==> src/rtl/mul_pkg.sv <==
// Shared definitions for the sequential shift-add multiplier:
// operand width, counter width and FSM state encoding.
package mul_pkg;

  localparam int MUL_WIDTH = 16;
  localparam int MUL_CNT_W = $clog2(MUL_WIDTH);

  typedef enum logic [1:0] {
    IDLE = 2'd0,
    RUN  = 2'd1,
    DONE = 2'd2
  } mul_state_t;

endpackage

==> src/rtl/seq_multiplier.sv <==
// Iterative shift-add unsigned multiplier, WIDTH x WIDTH -> 2*WIDTH.
// Optional early termination on exhausted multiplier bits: SEQ_MUL_EARLY_TERM_EN.
//
// Handshake: start is accepted on any rising edge where the FSM is in IDLE or
// DONE (start high there is the request; no ready signal, busy marks the window
// where start is ignored). done pulses for one cycle once mulresult holds the
// product; mulresult then stays stable until the next accepted operation ends.
module seq_multiplier
  import mul_pkg::*;
#(
  parameter int WIDTH = MUL_WIDTH
) (
  input  logic                 clk,
  input  logic                 rst,
  input  logic                 start,
  input  logic [WIDTH-1:0]     mul1,
  input  logic [WIDTH-1:0]     mul2,
  output logic [2*WIDTH-1:0]   mulresult,
  output logic                 busy,
  output logic                 done
);

  localparam int CNT_W = (WIDTH == MUL_WIDTH) ? MUL_CNT_W :
                         ((WIDTH > 1) ? $clog2(WIDTH) : 1);

  mul_state_t           state;
  mul_state_t           next_state;
  logic [2*WIDTH-1:0]   acc;
  logic [2*WIDTH-1:0]   a_sh;
  logic [WIDTH-1:0]     b_sh;
  logic [CNT_W-1:0]     count;
  logic [2*WIDTH-1:0]   acc_upd;
  logic                 run_last;
  logic                 accept;

  assign acc_upd = b_sh[0] ? (acc + a_sh) : acc;

`ifdef SEQ_MUL_EARLY_TERM_EN
  // Stop as soon as no multiplier bits remain after this edge's shift.
  assign run_last = (count == CNT_W'(WIDTH - 1)) || ((b_sh >> 1) == '0);
`else
  assign run_last = (count == CNT_W'(WIDTH - 1));
`endif

  always_comb begin
    next_state = state;
    busy       = 1'b0;
    done       = 1'b0;
    accept     = 1'b0;
    case (state)
      IDLE: begin
        if (start) begin
          next_state = RUN;
          accept     = 1'b1;
        end
      end
      RUN: begin
        busy = 1'b1;
        if (run_last) next_state = DONE;
      end
      DONE: begin
        done = 1'b1;
        if (start) begin
          next_state = RUN;
          accept     = 1'b1;
        end else begin
          next_state = IDLE;
        end
      end
      default: next_state = IDLE;
    endcase
  end

  always_ff @(posedge clk) begin
    if (rst) begin
      state <= IDLE;
    end else begin
      state <= next_state;
    end
  end

  // Datapath: operands are captured only on the accepting edge.
  always_ff @(posedge clk) begin
    if (rst) begin
      acc       <= '0;
      a_sh      <= '0;
      b_sh      <= '0;
      count     <= '0;
      mulresult <= '0;
    end else if (accept) begin
      acc   <= '0;
      a_sh  <= {{WIDTH{1'b0}}, mul1};
      b_sh  <= mul2;
      count <= '0;
    end else if (state == RUN) begin
      acc   <= acc_upd;
      a_sh  <= a_sh << 1;
      b_sh  <= b_sh >> 1;
      count <= count + CNT_W'(1);
      if (run_last) mulresult <= acc_upd;
    end
  end

endmodule

==> config.mk <==
export PLATFORM = asap7
export DESIGN_NAME = seq_multiplier
export DESIGN_NICKNAME = d
export VERILOG_FILES = /design/src/rtl/mul_pkg.sv /design/src/rtl/seq_multiplier.sv
export SDC_FILE = /design/constraint.sdc
export NUM_CORES = 1
export LEC_CHECK = 0
export BUFFER_PORTS_ARGS = -buffer_cell BUFx3_ASAP7_75t_R
export CORE_MARGIN = 1
export CORE_UTILIZATION = 45
export CORNER = TC
export CTS_CLUSTER_SIZE = 40
export DETAILED_ROUTE_END_ITERATION = 12
export PLACE_DENSITY = 0.69
export SLEW_MARGIN = 20
export SYNTH_ARGS = -nofsm -noshare
export SYNTH_HDL_FRONTEND = slang
export SYNTH_SLANG_ARGS = --single-unit
==> constraint.sdc <==
# times in ps, capacitances in fF
create_clock -name clk -period 405 [get_ports clk]
set_input_delay 40.5 -clock clk [delete_from_list [all_inputs] [get_ports clk]]
set_output_delay 40.5 -clock clk [all_outputs]
set_load 10 [all_outputs]
### After elaboration in Yosys (flattened, before gate mapping)

Index checks and enable logic that the tools add are counted.

* register bits after elaboration: 118
* latch bits: 0
* bits in writable memories: 0
* memory bits (read-only): 0
* output and inout bits: 34
* memories kept: 0

* add/sub/neg operators: 2
* $mul: 0
* div/mod/pow operators: 0
* order comparisons: 0
* eq/ne operators: 5
* shift operators: 0
* multiplexer cells: 13
* bitwise operators: 1
* reductions and logical operators: 6

Operators with widths (number)
* 16-bit two-way mux: 4
* 32-bit adder: 1
* 32-bit two-way mux: 1
* 2-bit case mux with 3 select lines: 1
* 1-bit two-way mux: 5
* 4-bit by 1-bit adder with 4-bit output, second input constant: 1
* 4-bit equality test, second input constant: 1
* 2-bit two-way mux: 2
* 2-bit inequality test, second input constant: 2
* 2-bit OR reduction: 2
* 3-bit AND reduction: 1
* 2-bit by 1-bit equality test with 1-bit output, second input constant: 1
* 2-bit equality test, second input constant: 1
* 2-bit logical NOT: 1
* 2-bit AND reduction: 1
* 2-bit nonzero test: 1
* 1-bit inverter: 1

### Longest topological paths before layout

Gate-level depths: netlist (run 1).

* word-level depth: 5
* mapped depth: 12

### Least setup slack after synthesis (run 1)

Ideal clock, no wire load.

* kind: register -> register
* from: register a_sh[0]
* to: register mulresult[26]
* library setup time: 21.5 ps
* data arrival time: 427.1 ps
* required time: 383.5 ps
* slack: -43.6 ps
* cell stages (with the launch flop): 13
* path buffers: 1
* clock period less this slack: 448.6 ps
* cell sequence: DFFHQNx1 -> BUFx2 -> NOR2x1 -> FAx1 -> MAJx2 -> OA211x2 -> OR4x1 -> AO21x2 -> OA221x2 -> OA21x2 -> XNOR2x1 -> OR5x1 -> NAND3x1

* longest elaborated chain between the ends: 2

RTL lines
* start, declared: line seq_multiplier.sv:29 `logic [2*WIDTH-1:0] a_sh;`
* start signal, assigned: line seq_multiplier.sv:92 `a_sh <= {{WIDTH{1'b0}}, mul1};`
* start signal, assigned: line seq_multiplier.sv:97 `a_sh <= a_sh << 1;`
* 32-bit adder: line seq_multiplier.sv:36 `assign acc_upd = b_sh[0] ? (acc + a_sh) : acc;`
* 32-bit two-way mux: line seq_multiplier.sv:36
* end signal, assigned: line seq_multiplier.sv:100 `if (run_last) mulresult <= acc_upd;`
* end, declared: line seq_multiplier.sv:18 `output logic [2*WIDTH-1:0] mulresult,`

No other way between the ends.
A chain may end at the register's enable or synchronous reset.

### Worst setup path after layout (run 1)

Same ends and word-level chain as after synthesis.

==> results of run 1 <==
-- timing repair --
item,4_1_cts,5_1_grt
setup buffers,1,10
hold buffers,48,1
endpoints found under the setup margin,9,13
gates resized for setup,1,5
pin swaps,6,20
endpoints found under the hold margin,33,1
-- sequential cells by signal (all words and copies together) (netlist names) --
signal / flops
a_sh: 32
acc: 32
b_sh: 16
count: 4
mulresult: 32
state: 2
-- how the worst min path moves through the flow --
stage | startpoint | end | slack, ps | depth (start not counted)
2_1_floorplan | mul1[15] | a_sh[15]$_SDFFE_PP0P_ | 51 | 2
3_3_place_gp | mulresult[1]$_SDFFE_PP0P_ | mulresult[1]$_SDFFE_PP0P_ | 62 | 1
3_5_place_dp | mulresult[1]$_SDFFE_PP0P_ | mulresult[1]$_SDFFE_PP0P_ | 62 | 1
4_1_cts | mul1[0] | a_sh[0]$_SDFFE_PP0P_ | 2 | 3
5_1_grt | mul2[15] | b_sh[15]$_SDFFE_PP0P_ | 0.3 | 3
6_report | mul2[15] | b_sh[15]$_SDFFE_PP0P_ | 4 | 3
-- per-layer routing --
layer  share of wire  global-route usage
M4             0.083              0.0205
M6                 0                   0
M5             0.019              0.0211
M2              0.44               0.227
M3              0.46               0.168
M7                 0                   0
-- kinds of logic (layout without fill, tap and decap cells) --
logic type	after synthesis	after routing	synth area share
XOR/XNOR	81	81	0.107
buffers and inverters	172	313	0.0863
flip-flops	118	118	0.281
AO/OA/AOI/OAI	235	235	0.235
AND/OR/NAND/NOR	350	350	0.262
adder cells (fa/ha/maj)	26	26	0.0285
-- Yosys cell counts (2+ instances only) --
cell                  count  area, um^2
NOR2x1_ASAP7_75t_R       19        1.66
XOR2x2_ASAP7_75t_R       41        6.58
NAND3x1_ASAP7_75t_R       6       0.962
OR2x2_ASAP7_75t_R        26        2.27
OR4x1_ASAP7_75t_R         9       0.919
DFFHQNx1_ASAP7_75t_R    118        34.4
AOI21x1_ASAP7_75t_R      24        2.80
MAJx2_ASAP7_75t_R        25        3.28
NAND2x1_ASAP7_75t_R     110        9.62
AO221x1_ASAP7_75t_R      20        2.92
OR3x1_ASAP7_75t_R        50        4.37
OA211x2_ASAP7_75t_R      71        8.28
INVx1_ASAP7_75t_R        82        3.59
XNOR2x2_ASAP7_75t_R      35        5.61
AO22x1_ASAP7_75t_R        3       0.394
AND5x1_ASAP7_75t_R        2       0.233
XNOR2x1_ASAP7_75t_R       5       0.875
AO21x1_ASAP7_75t_R       35        3.06
AO31x2_ASAP7_75t_R        6        1.40
AND3x1_ASAP7_75t_R       39        3.41
BUFx2_ASAP7_75t_R        82        5.98
AO211x2_ASAP7_75t_R       5        1.17
OA222x2_ASAP7_75t_R       2       0.350
AND2x2_ASAP7_75t_R       56        4.90
OA22x2_ASAP7_75t_R        7        1.02
BUFx3_ASAP7_75t_R         3       0.262
NOR3x1_ASAP7_75t_R        4       0.642
OAI21x1_ASAP7_75t_R      12        1.40
OR5x1_ASAP7_75t_R         5       0.583
BUFx6f_ASAP7_75t_R        5       0.729
AOI211x1_ASAP7_75t_R      6        1.05
AND4x1_ASAP7_75t_R       24        2.45
OA21x2_ASAP7_75t_R       37        3.78
OA221x2_ASAP7_75t_R       2       0.467
-- final cells by class --
type | count | area share
timing repair buffer | 199 | 0.119
clock buffer | 27 | 0.0420
sequential | 118 | 0.241
inverter | 82 | 0.0254
clock inverter | 5 | 0.00307
tap | 120 | 0.0246
multi-input combinational | 692 | 0.545
-- metrics by stage --
| stage | instances | setup WS [ps] | area (um^2) |
|---|---|---|---|
| after detailed placement | 1151 | -19.6 | 131 |
| final | 1243 | -10.2 | 143 |
| after global placement | 1151 | -17.1 | 131 |
| after global routing | 1243 | -25.7 | 143 |
| after floorplan | 982 | -20.1 | 123 |
| after CTS | 1232 | -12.2 | 141 |
-- power by group through the flow --
stage          Combinational [W]  Clock, W  Sequential (W)
2_1_floorplan           0.000150         0        0.000387
3_3_place_gp            0.000171         0        0.000391
3_5_place_dp            0.000172         0        0.000391
4_1_cts                 0.000180  0.000477        0.000381
5_1_grt                 0.000192  0.000488        0.000382
6_report                0.000184  0.000475        0.000381
-- worst reg2reg max path: stages, from the launching register on --
cell and delay [ps]:
DFFHQNx1_ASAP7_75t_R 61, NOR2x2_ASAP7_75t_R 16, FAx1_ASAP7_75t_R 22, MAJx2_ASAP7_75t_R 34
OA211x2_ASAP7_75t_R 36, OR4x1_ASAP7_75t_R 38, AO21x2_ASAP7_75t_R 30, OA221x2_ASAP7_75t_R 44
OA21x2_ASAP7_75t_R 33, XNOR2x1_ASAP7_75t_R 23, OR5x1_ASAP7_75t_R 48, NAND3x1_ASAP7_75t_R 16
==> results.txt, run 1 <==
The portion of total power attributed to sequential cells is 0.367. The startpoint identified for the worst register-to-register timing path is a_sh[0]$_SDFFE_PP0P_. The Yosys warning count came out at 1. The count of buffers inserted at the top-level ports came out at 68. The row count came out at 60. The delay of the slowest cell on the worst path is 61 ps. The die area is 342 um^2. The clock-pin transition on the worst setup and hold timing paths is 16 ps.

After legalization and detailed placement, the total HPWL measured 1760 um. The sequential cell area is 34.4 um^2. The power after layout is 0.00104 W. The most critical setup path has its startpoint at a_sh[0]$_SDFFE_PP0P_. The layout has 1,341 filler cells. The number of iterations in the first detailed-routing pass is 4.

The worst setup skew after layout came out at 5.87 ps. The via count of the first global-routing pass came to 8,218. The relative max-transition margin came out at 0.409. The shortest clock period the worst path allows after layout came out at 415 ps.

The internal power is 0.000776 W. The proportion of register bits with asynchronous set or reset after synthesis is 0. The worst reg2reg path endpoint is mulresult[26]$_SDFFE_PP0P_. The clock network latency to the later pin of the worst-skew pair came out at 85 ps. Summed over all failing endpoints, the final setup total negative slack is -21.0 ps. The level count of the clock H-tree came out at 4. After detailed routing, the number of remaining DRC violations is 0. The height of the die came out at 18.5 um.

The detailed-route vias per instance came out at 7.28. The placeable core region is 266 um^2. For this configuration, the core starts out at a cell density of 0.460. In the detailed route, the total length drawn on M4 is 210 um. The count of unique library cells instantiated by Yosys is 40. The total of endpoints with negative setup slack in the final report is 3. The last element of the critical path is mulresult[26]$_SDFFE_PP0P_.

Traced cell by cell, the critical path runs through NOR2x2 -> FAx1 -> MAJx2 -> OA211x2 -> OR4x1 -> AO21x2 -> OA221x2 -> OA21x2 -> XNOR2x1 -> OR5x1 -> NAND3x1. The flow ran to the end, but the final reports show violations. The global-route congestion overflow total is 0. The detailed router's first-iteration violation count came out at 251. The critical path in this run is classified as register to register.

Together, buffers and inverters on the worst path number 0. Synthesis inferred 118 register bits. TritonCTS built the clock tree.

STA classifies the critical path startpoint as a register. In this run the worst path has a maximum fanout of 3. Synthesis produced a netlist with a net count of 1,018. The number of maximum-capacitance violations came out at 0. The routed wire length on M3 is 1160 um.

The mean cell area of the mapped netlist is 0.125 um^2. The number of max-slew violations in the final report is 0. The internal reg-to-reg setup slack is -10 ps. The I/O pin total is 69. On the critical path the largest part of the delay comes from compound AO/OA/AOI/OAI gates. The proportion of layout cells with a drive suffix above 1 is 0.491. Counting along the longest clock path gives a buffer depth of 2.

Summing all multi-input logic gate instances after layout gives 77.6 um^2. Of the available clock period, the critical path in the final layout requires 1.03. The highest attainable clock frequency is 2410 MHz.

Leaving out fill and tap cells, the most frequent cells in the layout are 146 x BUFx3_ASAP7_75t_R, 118 x DFFHQNx1_ASAP7_75t_R, 110 x NAND2x1_ASAP7_75t_R. The count of nets left with antenna violations after detail routing is 0. The static leakage came out at 148 nW. The worst register-to-register path has a depth of 11. The worst endpoint data arrival time came out at 484 ps.

The number of buffers added by the clock tree synthesis step is 17. The worst-case setup margin in the final layout is -10.2 ps. Detailed routing inserted a total of 9,051 vias. The instance count of the mapped netlist is 982. In the final routing, the length of wire on M2 measures 1100 um. The global-route usage over all layers is 0.0894. The core utilization of the finished layout came out at 0.536. At the pin with the least slew margin, the transition time is 189 ps. Summed over all layers, the routed wires come to 2520 um. 0 antenna diodes ended up in the layout.

The net switching share of the total power is 0.254. The overall die width came out at 18.5 um. The post-layout net count came out at 1,146. The checks that failed: negative setup slack. The cell sitting at the root of the clock tree is a BUFx4_ASAP7_75t_R. The worst-case vdd ir drop is 2.99 mV. The number of sinks on the clock net is 118. The part of the total power dissipated in the clock network came out at 0.457. The required time of the critical path is 474 ps.

The combined area of all synthesized cells is 122 um^2. In this run the power spent charging and discharging nets is 0.000264 W. The number of endpoints with negative hold slack in the final report came out at 0. The areal power density over the cells came out at 7290 nW/um^2. The primary flip-flop cell chosen by synthesis mapping is DFFHQNx1_ASAP7_75t_R.

The layout overhead on the synthesized area came out at 16.5%. The worst hold slack came out at 3.69 ps. After detailed routing, the average wire length per cell comes to 2.03 um. The slowest stage of the critical path is the DFFHQNx1_ASAP7_75t_R cell. The worst setup path is captured at a register. The path category of the worst min-delay check is input pin to register. The placer congestion estimate is 0.556. The pin count of the biggest net entering global routing is 65. The wire length of the first global-routing pass is 4010 um. Setup repair after global routing could not meet its margin everywhere. The total number of cells along the worst setup path is 11. The share of the Yosys chip area taken by registers is 0.281. The combinational share of power came out at 0.177. The library cell used most frequently in the layout, excluding fill and tap cells, is BUFx3_ASAP7_75t_R.
Note: power is estimated with default switching activity, not from simulation.
==> inputs of run 2 (changes only) <==
--- a/config.mk
+++ b/config.mk
@@ -11,7 +11,7 @@
 export CORNER = TC
 export CTS_CLUSTER_SIZE = 40
 export DETAILED_ROUTE_END_ITERATION = 12
-export PLACE_DENSITY = 0.69
+export PLACE_DENSITY = 0.66
 export SLEW_MARGIN = 20
 export SYNTH_ARGS = -nofsm -noshare
 export SYNTH_HDL_FRONTEND = slang
==> constraint.sdc (replaced) <==
# times in ps, capacitances in fF
create_clock -name clk -period 450 [get_ports clk]
set_input_delay 45 -clock clk [delete_from_list [all_inputs] [get_ports clk]]
set_output_delay 45 -clock clk [all_outputs]
set_load 5 [all_outputs]
==> run 2 against run 1 <==
Effect of this change: the run now ends clean; utilization decreased by 1.7 points; sequential share of layout area is 0.77 points higher; global-route usage is essentially flat; non-clock buffer count decreased by 47; first-iteration DRC count fell by 21%; flip-flop and latch count unchanged; final cell count is 3.8% lower; critical endpoint is now acc[22]$_SDFFE_PP0P_.
==> results.txt, run 2 (synthesized netlist as in run 1, its figures left out) <==
The I/O pin total was 69 (unchanged). The shortest clock period the worst path allows after layout came out at 441 ps (was 415 ps). The critical path class is register to register (unchanged).

The summed area of non-filler cells in the final layout is 138 um^2 (was 143 um^2). The placeable core region was 266 um^2 (unchanged). The total of endpoints with negative setup slack in the final report came out at 0 (was 3). The core utilization of the finished layout is 0.519 (was 0.536). The number of buffers added by the clock tree synthesis step is 17 (unchanged).

The level count of the clock H-tree came out at 4 (unchanged). The worst-case setup margin in the final layout was 9.40 ps (was -10.2 ps). The routed wire length on M3 is 1140 um (was 1160 um).

The type of origin of the critical path is a register (unchanged). The non-filler instance count after layout came out at 1,196 (was 1,243). The height of the die is 18.5 um (unchanged). The areal power density over the cells is 6680 nW/um^2 (was 7290 nW/um^2). The post-layout net count is 1,099 (was 1,146).

The clock network latency to the later pin of the worst-skew pair came out at 85 ps (about the same). The overall die width is 18.5 um (unchanged). The via count of the first global-routing pass came out at 8,064 (was 8,218). The detailed-route vias per instance is 7.38 (was 7.28). The wire length of the first global-routing pass is 4000 um (was 4010 um).

The worst hold slack is 6.99 ps (was 3.69 ps). The number of maximum-capacitance violations is 0 (unchanged). The routed length per instance came to 2.09 um (was 2.03 um). The global-route congestion overflow total came to 0 (unchanged). The global-route usage over all layers is 0.0891 (was 0.0894).

The start point of the critical path is a_sh[1]$_SDFFE_PP0P_ (was a_sh[0]$_SDFFE_PP0P_). The depth of the worst register-to-register path came out at 12 (was 11). The wire length on M4 came out at 196 um (was 210 um). The routed wire length came to 2510 um (was 2520 um). The starting utilization of the core area came out at 0.460 (unchanged). The clock tree from TritonCTS is built (unchanged). The last element of the critical path is acc[22]$_SDFFE_PP0P_ (was mulresult[26]$_SDFFE_PP0P_). The critical hold path startpoint was start (was mul2[15]). The count of buffers inserted at the top-level ports is 68 (unchanged). The detailed router's first-iteration violation count came out at 198 (was 251). The proportion of layout cells with a drive suffix above 1 came to 0.467 (was 0.491). Status: finished clean (was finished, violations left). The maximum fanout count along the critical path came out at 3 (unchanged). The actual slew at the worst max-slew pin is 181 ps (was 189 ps). The number of endpoints with negative hold slack in the final report came out at 0 (unchanged).

The placer congestion estimate is 0.555 (was 0.556). The number of sinks on the clock net came to 118 (unchanged). The instance area after placement came out at 128 um^2 (was 131 um^2). The highest layer used for signal routing is M5 (unchanged). The worst reg2reg path endpoint is acc[22]$_SDFFE_PP0P_ (was mulresult[26]$_SDFFE_PP0P_). The number of buffers between clock root and the deepest sink is 2 (unchanged).

The worst endpoint data arrival time came out at 516 ps (was 484 ps). The row count came out at 60 (unchanged). Registers with the highest flip-flop counts: a_sh: 32 flops, acc: 32 flops, mulresult: 32 flops (unchanged). The via total after detailed routing came out at 8,831 (was 9,051).

The static leakage is 139 nW (was 148 nW). Leading cell types in the layout, fill and taps excluded: 118 x DFFHQNx1_ASAP7_75t_R, 110 x NAND2x1_ASAP7_75t_R, 102 x BUFx3_ASAP7_75t_R (was 146 x BUFx3_ASAP7_75t_R, 118 x DFFHQNx1_ASAP7_75t_R, 110 x NAND2x1_ASAP7_75t_R). The commonest non-fill, non-tap cell in the layout is DFFHQNx1_ASAP7_75t_R (was BUFx3_ASAP7_75t_R). The relative max-transition margin is 0.434 (was 0.409). The number of antenna diodes was 0 (unchanged). The worst setup skew after layout is 6.14 ps (was 5.87 ps). The number of max-slew violations in the final report is 0 (unchanged).

The layout overhead on the synthesized area came out at 12.9% (was 16.5%). The final worst-path cycle share came out at 0.979 (was 1.03). The highest attainable clock frequency came out at 2270 MHz (was 2410 MHz). The die area is 342 um^2 (unchanged). The detailed placement HPWL was 1740 um (was 1760 um). The fill cell total of the finished layout was 1,373 (was 1,341).

The detailed-routing wirelength on M2 is 1130 um (was 1100 um). The critical path endpoint category is a register (unchanged). The placement-stage worst setup slack was 2.59 ps (was -19.6 ps). The required time of the critical path is 526 ps (was 474 ps). Setup repair after global routing missed its margin: yes (unchanged).

The path category of the worst min-delay check is input pin to register (unchanged). The internal reg-to-reg setup slack came out at 9 ps (was -10 ps). The clock-pin transition on the worst setup and hold timing paths came to 15 ps (was 16 ps). The library cell used as clock root buffer is BUFx4_ASAP7_75t_R (unchanged).

The pin count of the biggest net entering global routing came to 52 (was 65). The launch point of the worst reg-to-reg path is a_sh[1]$_SDFFE_PP0P_ (was a_sh[0]$_SDFFE_PP0P_). The worst-case vdd ir drop came out at 2.54 mV (was 2.99 mV). The cell total after placement is 1,117 (was 1,151). The count of nets left with antenna violations after detail routing is 0 (unchanged). The post-detailed-route DRC marker count was 0 (unchanged).

The number of iterations in the first detailed-routing pass was 5 (was 4).
## run 2: worst min path at each step
stage,end,slack [ps],depth (start not counted)
2_1_floorplan,a_sh[15]$_SDFFE_PP0P_,55,2
3_3_place_gp,mulresult[1]$_SDFFE_PP0P_,61,1
3_5_place_dp,mulresult[1]$_SDFFE_PP0P_,61,1
4_1_cts,acc[13]$_SDFFE_PP0P_,3,3
5_1_grt,a_sh[0]$_SDFFE_PP0P_,3,3
6_report,acc[13]$_SDFFE_PP0P_,7,3
## run 2: final cells by class
| class | instances | area [um^2] | share of cell area |
|---|---|---|---|
| clock buffer | 23 | 5.53 | 0.0400 |
| clock inverter | 9 | 0.831 | 0.00602 |
| inverter | 82 | 3.63 | 0.0263 |
| multi-input combinational | 692 | 77.4 | 0.560 |
| sequential | 118 | 34.4 | 0.249 |
| tap | 120 | 3.50 | 0.0253 |
| timing repair buffer | 152 | 12.8 | 0.0930 |
## run 2: layer usage
metal,GRT usage,up-vias
M1,-,3535
M2,0.227,4810
M3,0.169,434
M4,0.0203,52
M5,0.0185,0
M6,0,0
M7,0,-
## run 2: what timing repair did
item                                   CTS  global route
pin swaps                                1             0
hold buffers                            47             0
setup buffers                            0             0
endpoints found under the hold margin   32             0
setup endpoints to repair                1             6
gates resized for setup                  0             2
## run 2: worst max-delay path, cell delays in order, from the launching register on
cell	delay, ps
DFFHQNx1_ASAP7_75t_R	59
INVx2_ASAP7_75t_R	19
FAx1_ASAP7_75t_R	27
MAJx2_ASAP7_75t_R	38
OA211x2_ASAP7_75t_R	35
OR4x1_ASAP7_75t_R	44
AO21x2_ASAP7_75t_R	33
OA221x2_ASAP7_75t_R	40
BUFx3_ASAP7_75t_R	22
XOR2x2_ASAP7_75t_R	34
AND3x1_ASAP7_75t_R	26
XNOR2x2_ASAP7_75t_R	35
AND2x2_ASAP7_75t_R	19
## run 2: through the flow
stage	total power, W	setup TNS [ps]
detailed placement	0.000500	0
CTS	0.000926	0
global placement	0.000499	0
finish	0.000923	0
floorplan	0.000482	0
global route	0.000944	-0.278
## run 2: power breakdown
part	total (W)	internal (W)	switching (W)
sequential	0.000346	0.000329	0.0000163
clock	0.000425	0.000273	0.000153
combinational	0.000152	0.0000761	0.0000760
